<file path="config.mk">
export PLATFORM = ihp-sg13g2
export DESIGN_NAME = sa_pe_gen2
export DESIGN_NICKNAME = d
export VERILOG_FILES = /design/src/rtl/sa_pe_pkg.sv /design/src/rtl/sa_pe_mul.sv /design/src/rtl/sa_pe_gen2.sv
export SDC_FILE = /design/constraint.sdc
export NUM_CORES = 2
export LEC_CHECK = 0
export ABC_AREA = 1
export ABC_CLOCK_PERIOD_IN_PS = 4600
export BUFFER_PORTS_ARGS = -buffer_cell sg13g2_buf_4
export CELL_PAD_IN_SITES_DETAIL_PLACEMENT = 1
export CELL_PAD_IN_SITES_GLOBAL_PLACEMENT = 1
export CORE_MARGIN = 25
export CORE_UTILIZATION = 44
export CTS_CLUSTER_DIAMETER = 80
export DETAILED_ROUTE_END_ITERATION = 10
export GPL_ROUTABILITY_DRIVEN = 0
export PLACE_DENSITY_LB_ADDON = 0.1
export SETUP_SLACK_MARGIN = 0.15
export SYNTH_ARGS = -nofsm -noshare
export SYNTH_HDL_FRONTEND = slang
export SYNTH_SLANG_ARGS = --single-unit
export TNS_END_PERCENT = 30
</file>
<file path="constraint.sdc">
create_clock -name clk -period 4.6 [get_ports clk]
set_input_delay 0.92 -clock clk [delete_from_list [all_inputs] [get_ports clk]]
set_output_delay 0.92 -clock clk [all_outputs]
set_load 0.01 [all_outputs]
</file>
<file path="src/rtl/sa_pe_pkg.sv">
// sa_pe_pkg: dataflow mode and FSM state enums plus the saturating adder
// used by sa_pe_gen2 when SA_PE_SAT_EN is defined.
package sa_pe_pkg;

  typedef enum logic { PE_OS = 1'b0, PE_WS = 1'b1 } pe_mode_e;

  typedef enum logic [1:0] {
    ST_IDLE  = 2'd0,
    ST_RUN   = 2'd1,
    ST_DRAIN = 2'd2
  } pe_state_e;

  localparam int unsigned SAT_W_MAX = 128;

  typedef struct packed {
    logic                 ovf;
    logic [SAT_W_MAX-1:0] sum;
  } sat_res_t;

  // Operands carry a right-aligned w-bit value; on overflow the sum clamps.
  function automatic sat_res_t sat_add(
    input logic [SAT_W_MAX-1:0] a,
    input logic [SAT_W_MAX-1:0] b,
    input int unsigned          w,
    input logic                 sgn
  );
    logic [SAT_W_MAX:0]   full;
    logic [SAT_W_MAX-1:0] mask;
    logic [SAT_W_MAX-1:0] sum;
    logic                 sa, sb, sr;
    sat_res_t             res;
    mask = (SAT_W_MAX'(1) << w) - SAT_W_MAX'(1);
    full = {1'b0, a} + {1'b0, b};
    sum  = full[SAT_W_MAX-1:0] & mask;
    sa   = (a >> (w - 1)) != '0;
    sb   = (b >> (w - 1)) != '0;
    sr   = (sum >> (w - 1)) != '0;
    res.ovf = 1'b0;
    res.sum = sum;
    if (sgn) begin
      if ((sa == sb) && (sr != sa)) begin
        res.ovf = 1'b1;
        res.sum = sa ? (mask >> 1) + SAT_W_MAX'(1) : (mask >> 1);
      end
    end else if ((full >> w) != '0) begin
      res.ovf = 1'b1;
      res.sum = mask;
    end
    return res;
  endfunction

endpackage

</file>
<file path="src/rtl/sa_pe_mul.sv">
// sa_pe_mul: registered DATA_W x DATA_W multiplier (signed or unsigned),
// full 2*DATA_W product; holds the last product when not enabled.
module sa_pe_mul #(
  parameter int DATA_W = 19
) (
  input  logic                clk,
  input  logic                rst_n,
  input  logic                en_i,
  input  logic                signed_i,
  input  logic [DATA_W-1:0]   a_i,
  input  logic [DATA_W-1:0]   b_i,
  output logic [2*DATA_W-1:0] prod_o,
  output logic                vld_o
);

  logic [2*DATA_W-1:0] a_ext, b_ext, prod_d, prod_q;
  logic                vld_q;

  // Low 2*DATA_W bits of the extended product are exact for both signednesses.
  assign a_ext  = signed_i ? {{DATA_W{a_i[DATA_W-1]}}, a_i} : {{DATA_W{1'b0}}, a_i};
  assign b_ext  = signed_i ? {{DATA_W{b_i[DATA_W-1]}}, b_i} : {{DATA_W{1'b0}}, b_i};
  assign prod_d = en_i ? a_ext * b_ext : prod_q;

  always_ff @(posedge clk or negedge rst_n) begin
    if (!rst_n) begin
      prod_q <= '0;
      vld_q  <= 1'b0;
    end else begin
      prod_q <= prod_d;
      vld_q  <= en_i;
    end
  end

  assign prod_o = prod_q;
  assign vld_o  = vld_q;

endmodule

</file>
<file path="src/rtl/sa_pe_gen2.sv">
// sa_pe_gen2: systolic-array PE with output-/weight-stationary dataflow.
// Define SA_PE_SAT_EN for saturating accumulation with sticky ovf; default wraps.
module sa_pe_gen2
  import sa_pe_pkg::*;
#(
  parameter int DATA_W = 19,
  parameter int ACC_W  = 2*DATA_W + 4
) (
  input  logic              clk,
  input  logic              rst_n,
  input  logic              cfg_mode,
  input  logic              cfg_signed,
  input  logic [DATA_W-1:0] act_in,
  input  logic              act_in_vld,
  output logic [DATA_W-1:0] act_out,
  output logic              act_out_vld,
  input  logic [DATA_W-1:0] w_in,
  input  logic              w_in_vld,
  output logic [DATA_W-1:0] w_out,
  output logic              w_out_vld,
  input  logic              w_swap,
  input  logic [ACC_W-1:0]  psum_in,
  output logic [ACC_W-1:0]  psum_out,
  output logic              psum_out_vld,
  input  logic              drain,
  input  logic              acc_clr,
  output logic              busy,
  output logic              ovf
);

  // state | meaning
  // IDLE  | nothing in flight; cfg follows the cfg_* inputs
  // RUN   | activations/products in flight; cfg frozen
  // DRAIN | OS shift-out, psum_out <= psum_in each cycle

  pe_state_e             state_q, state_d;
  pe_mode_e              mode_q, mode_eff;
  logic                  signed_q, signed_eff;
  logic [DATA_W-1:0]     act_out_q, w_out_q, w_out_d, shadow_q, shadow_d, w_act_q, w_act_d;
  logic                  act_vld_q, w_vld_q;
  logic [ACC_W-1:0]      psum_q, psum_d, prod_ext, add_base, add_sum;
  logic                  psum_vld_q, psum_vld_d, ovf_q, ovf_d, add_ovf;
  logic [DATA_W-1:0]     w_sel;
  logic                  mul_en, prod_vld;
  logic [2*DATA_W-1:0]   prod_r;

  assign mode_eff   = (state_q == ST_IDLE) ? pe_mode_e'(cfg_mode) : mode_q;
  assign signed_eff = (state_q == ST_IDLE) ? cfg_signed : signed_q;
  assign mul_en     = act_in_vld && (state_q != ST_DRAIN);
  assign w_sel      = (mode_eff == PE_WS) ? w_act_q : w_in;

  sa_pe_mul #(.DATA_W(DATA_W)) u_mul (
    .clk      (clk),
    .rst_n    (rst_n),
    .en_i     (mul_en),
    .signed_i (signed_eff),
    .a_i      (act_in),
    .b_i      (w_sel),
    .prod_o   (prod_r),
    .vld_o    (prod_vld)
  );

  always_comb begin
    state_d = state_q;
    case (state_q)
      ST_IDLE:  if (drain && mode_eff == PE_OS) state_d = ST_DRAIN;
                else if (act_in_vld)            state_d = ST_RUN;
      ST_RUN:   if (drain && mode_eff == PE_OS) state_d = ST_DRAIN;
                else if (!act_in_vld && !prod_vld) state_d = ST_IDLE;
      ST_DRAIN: if (!drain)                     state_d = ST_IDLE;
      default:                                  state_d = ST_IDLE;
    endcase
  end

  always_ff @(posedge clk or negedge rst_n) begin
    if (!rst_n) state_q <= ST_IDLE;
    else        state_q <= state_d;
  end

  always_comb begin
    w_out_d  = w_out_q;
    shadow_d = shadow_q;
    w_act_d  = w_act_q;
    if (mode_eff == PE_OS) begin
      w_out_d = w_in;
    end else begin
      if (w_in_vld) begin
        shadow_d = w_in;
        w_out_d  = shadow_q;
      end
      if (w_swap) w_act_d = shadow_q;
    end
  end

  always_comb begin
    prod_ext = ACC_W'(prod_r);
    if (signed_eff && prod_r[2*DATA_W-1]) prod_ext = prod_ext | ~ACC_W'({(2*DATA_W){1'b1}});
  end

  assign add_base = (mode_eff == PE_WS) ? psum_in : psum_q;

`ifdef SA_PE_SAT_EN
  sat_res_t sat_res;
  assign sat_res = sat_add(SAT_W_MAX'(add_base), SAT_W_MAX'(prod_ext), ACC_W, signed_eff);
  assign add_sum = sat_res.sum[ACC_W-1:0];
  assign add_ovf = sat_res.ovf;
`else
  assign add_sum = add_base + prod_ext;
  assign add_ovf = 1'b0;
`endif

  always_comb begin
    psum_d     = psum_q;
    psum_vld_d = 1'b0;
    ovf_d      = ovf_q;
    if (acc_clr) begin
      psum_d = '0;
      ovf_d  = 1'b0;
    end else if (state_q == ST_DRAIN) begin
      psum_d     = psum_in;
      psum_vld_d = 1'b1;
    end else if (prod_vld) begin
      psum_d     = add_sum;
      ovf_d      = ovf_q | add_ovf;
      psum_vld_d = (mode_eff == PE_WS);
    end
  end

  always_ff @(posedge clk or negedge rst_n) begin
    if (!rst_n) begin
      mode_q     <= PE_OS;
      signed_q   <= 1'b0;
      act_out_q  <= '0;
      act_vld_q  <= 1'b0;
      w_out_q    <= '0;
      w_vld_q    <= 1'b0;
      shadow_q   <= '0;
      w_act_q    <= '0;
      psum_q     <= '0;
      psum_vld_q <= 1'b0;
      ovf_q      <= 1'b0;
    end else begin
      if (state_q == ST_IDLE) begin
        mode_q   <= mode_eff;
        signed_q <= signed_eff;
      end
      act_out_q  <= act_in;
      act_vld_q  <= mul_en;
      w_out_q    <= w_out_d;
      w_vld_q    <= w_in_vld;
      shadow_q   <= shadow_d;
      w_act_q    <= w_act_d;
      psum_q     <= psum_d;
      psum_vld_q <= psum_vld_d;
      ovf_q      <= ovf_d;
    end
  end

  assign act_out      = act_out_q;
  assign act_out_vld  = act_vld_q;
  assign w_out        = w_out_q;
  assign w_out_vld    = w_vld_q;
  assign psum_out     = psum_q;
  assign psum_out_vld = psum_vld_q;
  assign busy         = (state_q != ST_IDLE);
  assign ovf          = ovf_q;

endmodule
</file>
==> results.json <==
{
  "htree_levels": 5,
  "setup_ws_ps": -1710,
  "yosys_warnings": 1,
  "io_pins": 174,
  "r2r_slack_ps": -1530,
  "period_needed_ps": 6310,
  "syn2layout_area_growth_pct": 46.8,
  "grt_pass1_wl_um": 310000,
  "r2r_cells": 44,
  "finalCritPeriodShare_pct": 137,
  "drv_fanout": 1,
  "cts_tree": "built",
  "antennaDiodeCount": 0,
  "yosysSeqAreaShare_pct": 15.4,
  "relSlewSlack_pct": 75.7,
  "synth_comb_area_leader": "simple AND/OR/NAND/NOR gates",
  "num-fill-cells": 9437,
  "ys_types": 37,
  "io_buffers": 172,
  "rsz0062_at_grt": "yes",
  "required_ps": 4800,
  "initial_core_util_pct": 44.5,
  "synth_nets": 4716,
  "violations": "max-fanout violations, negative setup slack",
  "layout_commonest_cell": "buf_1",
  "fp.dieH_um": 394,
  "die_area_um2": 155000,
  "mostFrequentLayoutCells": "2,148 x buf_1, 646 x nand2_1, 522 x xor2_1",
  "vias": 46867,
  "hold_violations": 0,
  "placementRows": 90,
  "grt_overflow_total": 0,
  "antenna_found_initial": 0,
  "clock_skew_ps": 30.0,
  "clockBufferDepth": 3,
  "worstMarginPinSlew_ps": 609,
  "synth_top_area_share_pct": 15.4,
  "syn-mean-instance-area_um2": 11.2,
  "post_drt_wl_per_cell_um": 35.5,
  "clk_latency_ps": 330,
  "run_status": "finished, violations left",
  "synth-simple-area-share_pct": 32.2,
  "syn_inst": 4627,
  "cpMaxStageDelayCell": "xnor2_1",
  "hold_buffers": 0,
  "cp-start-kind": "input port",
  "cts_buffers": 49,
  "drt-pass1-iter-count": 5,
  "well_tap_count": 0,
  "hpwlAfterDp_um": 138000,
  "worstSetupEndpoint": "u_mul.prod_o[31]",
  "critPathKind": "in2reg",
  "synth-compound-area-share_pct": 14.2,
  "drt-initial-drc-count": 5121,
  "routed_via_density": 6.51,
  "critPathMaxFanout": 8,
  "worstReg2RegStart": "state_q[0]",
  "timing.final.max_slew_violations": 0,
  "core_um2": 117000,
  "nets": 7286,
  "drv_cap": 0,
  "final_area_um2": 76200,
  "ant_nets": 0,
  "critical-path-max-stage-delay_ps": 260,
  "end_kind": "flip-flop",
  "drcViolationCount": 0,
  "root_buffer": "buf_16",
  "yosys-top-cells-area": "dfrbpq_1 15%, xor2_1 15%, xnor2_1 14%",
  "cp.arrival_ps": 6510,
  "post_route_cells_drive_above_1_share_pct": 14.0,
  "setup_viol": 52,
  "die_x_um": 394,
  "timing.rr.end": "u_mul.prod_o[31]",
  "netlist_area_um2": 51900,
  "synth_top_area_cell": "dfrbpq_1",
  "clkTransAtPathRegs_ps": 20,
  "globalRouteTotalUtil_pct": 17.2,
  "cts.sinks": 163,
  "place_area_um2": 68100,
  "yosys.area_share.xor_xnor_pct": 29.0,
  "muxShareOfSynthArea_pct": 0.0349,
  "crit_path_start": "cfg_mode",
  "hp-class": "reg2reg",
  "grt_start_max_net_pins": 17,
  "fmax_mhz": 158,
  "synth-seq-cells": 163,
  "wirelength_um": 256000,
  "first_global_vias": 40723,
  "synth-main-ff-cell": "dfrbpq_1"
}
==> state kept, by name, indices dropped and copies added (netlist names), 2 cells and up <==
register,flops
psum_out,42
u_mul.prod_o,38
act_out,19
shadow_q,19
w_act_q,19
w_out,19
state_q,2
==> cells by family after synthesis <==
group / after synthesis
simple gates: 2048
compound gates: 757
mux: 1
flops: 163
other cells: 1
buf+inv: 619
xor+xnor: 1038
==> what timing repair did <==
| item | in CTS | in global routing |
|---|---|---|
| hold endpoints to repair | 0 | 0 |
| pin swaps | 144 | 219 |
| resized for setup | 102 | 237 |
| endpoints found under the setup margin | 31 | 52 |
| setup buffers | 375 | 232 |
==> per-stage QoR <==
step	hold WS [ps]	util (%)	TNS, ps	instances	worst slack, ps
after detailed placement	285	58.4	-21160	6539	-1050
after floorplan	267	-	-1710	4627	-391
after global routing	262	65.4	-55130	7198	-1880
after global placement	280	58.4	-16170	6539	-898
final	317	65.4	-50220	7198	-1710
after CTS	234	63.1	-4870	6966	-498
==> per-layer routing <==
metal	vias to the layer above	wire length [um]	track usage (%)
Metal1	19635	-	-
Metal4	79	44300	3.14
Metal3	4574	91100	24.0
Metal2	22579	120000	44.1
Metal5	-	521	0
==> worst min path at each step <==
stage                startpoint          endpoint  slack [ps]  cells after the start
2_1_floorplan  u_mul.prod_o[37]  u_mul.prod_o[37]         270                      2
3_3_place_gp    u_mul.prod_o[0]   u_mul.prod_o[0]         280                      2
3_5_place_dp         w_act_q[5]        w_act_q[5]         290                      2
4_1_cts            shadow_q[18]         w_out[18]         230                      2
5_1_grt            shadow_q[18]         w_out[18]         260                      2
6_report           psum_out[34]      psum_out[34]         320                      2
==> final cells by class <==
cell class                      instances  area (um2)  area share (%)
Multi-Input combinational cell       3844       40000            52.4
Timing Repair Buffer                 2695       23500            30.8
Sequential cell                       163        7990            10.5
Inverter                              443        2540            3.33
Clock buffer                           49        2220            2.92
Clock inverter                          3        16.3          0.0214
Tie cell                                1        7.26         0.00952
==> Yosys cell counts, types with 2 or more instances <==
library cell,count
xor2_1,522
nand2_2,102
and3_1,2
inv_2,25
nor3_1,7
a21o_1,122
and2_1,130
buf_2,16
a21oi_2,8
nand3b_1,10
or2_1,2
nand2_1,743
nor2_1,521
buf_8,22
inv_4,10
inv_1,408
nand3_1,161
nand2b_1,158
a21oi_1,348
nor2_2,36
buf_16,12
nor2b_2,14
dfrbpq_1,163
nor2b_1,139
buf_4,13
nand2b_2,15
xnor2_1,516
a22oi_1,15
nand4_1,5
buf_1,113
o21ai_1,263
==> critical path: cells and delay by family <==
| family | cells | cell delay (ps) |
|---|---|---|
| xor+xnor | 14 | 2690 |
| simple gates | 11 | 1150 |
| compound gates | 2 | 240 |
| buf+inv | 17 | 1490 |
Power is left out: the tool's default activity adds up to more than one toggle a clock period on the data nets, which glitch-free logic cannot reach.
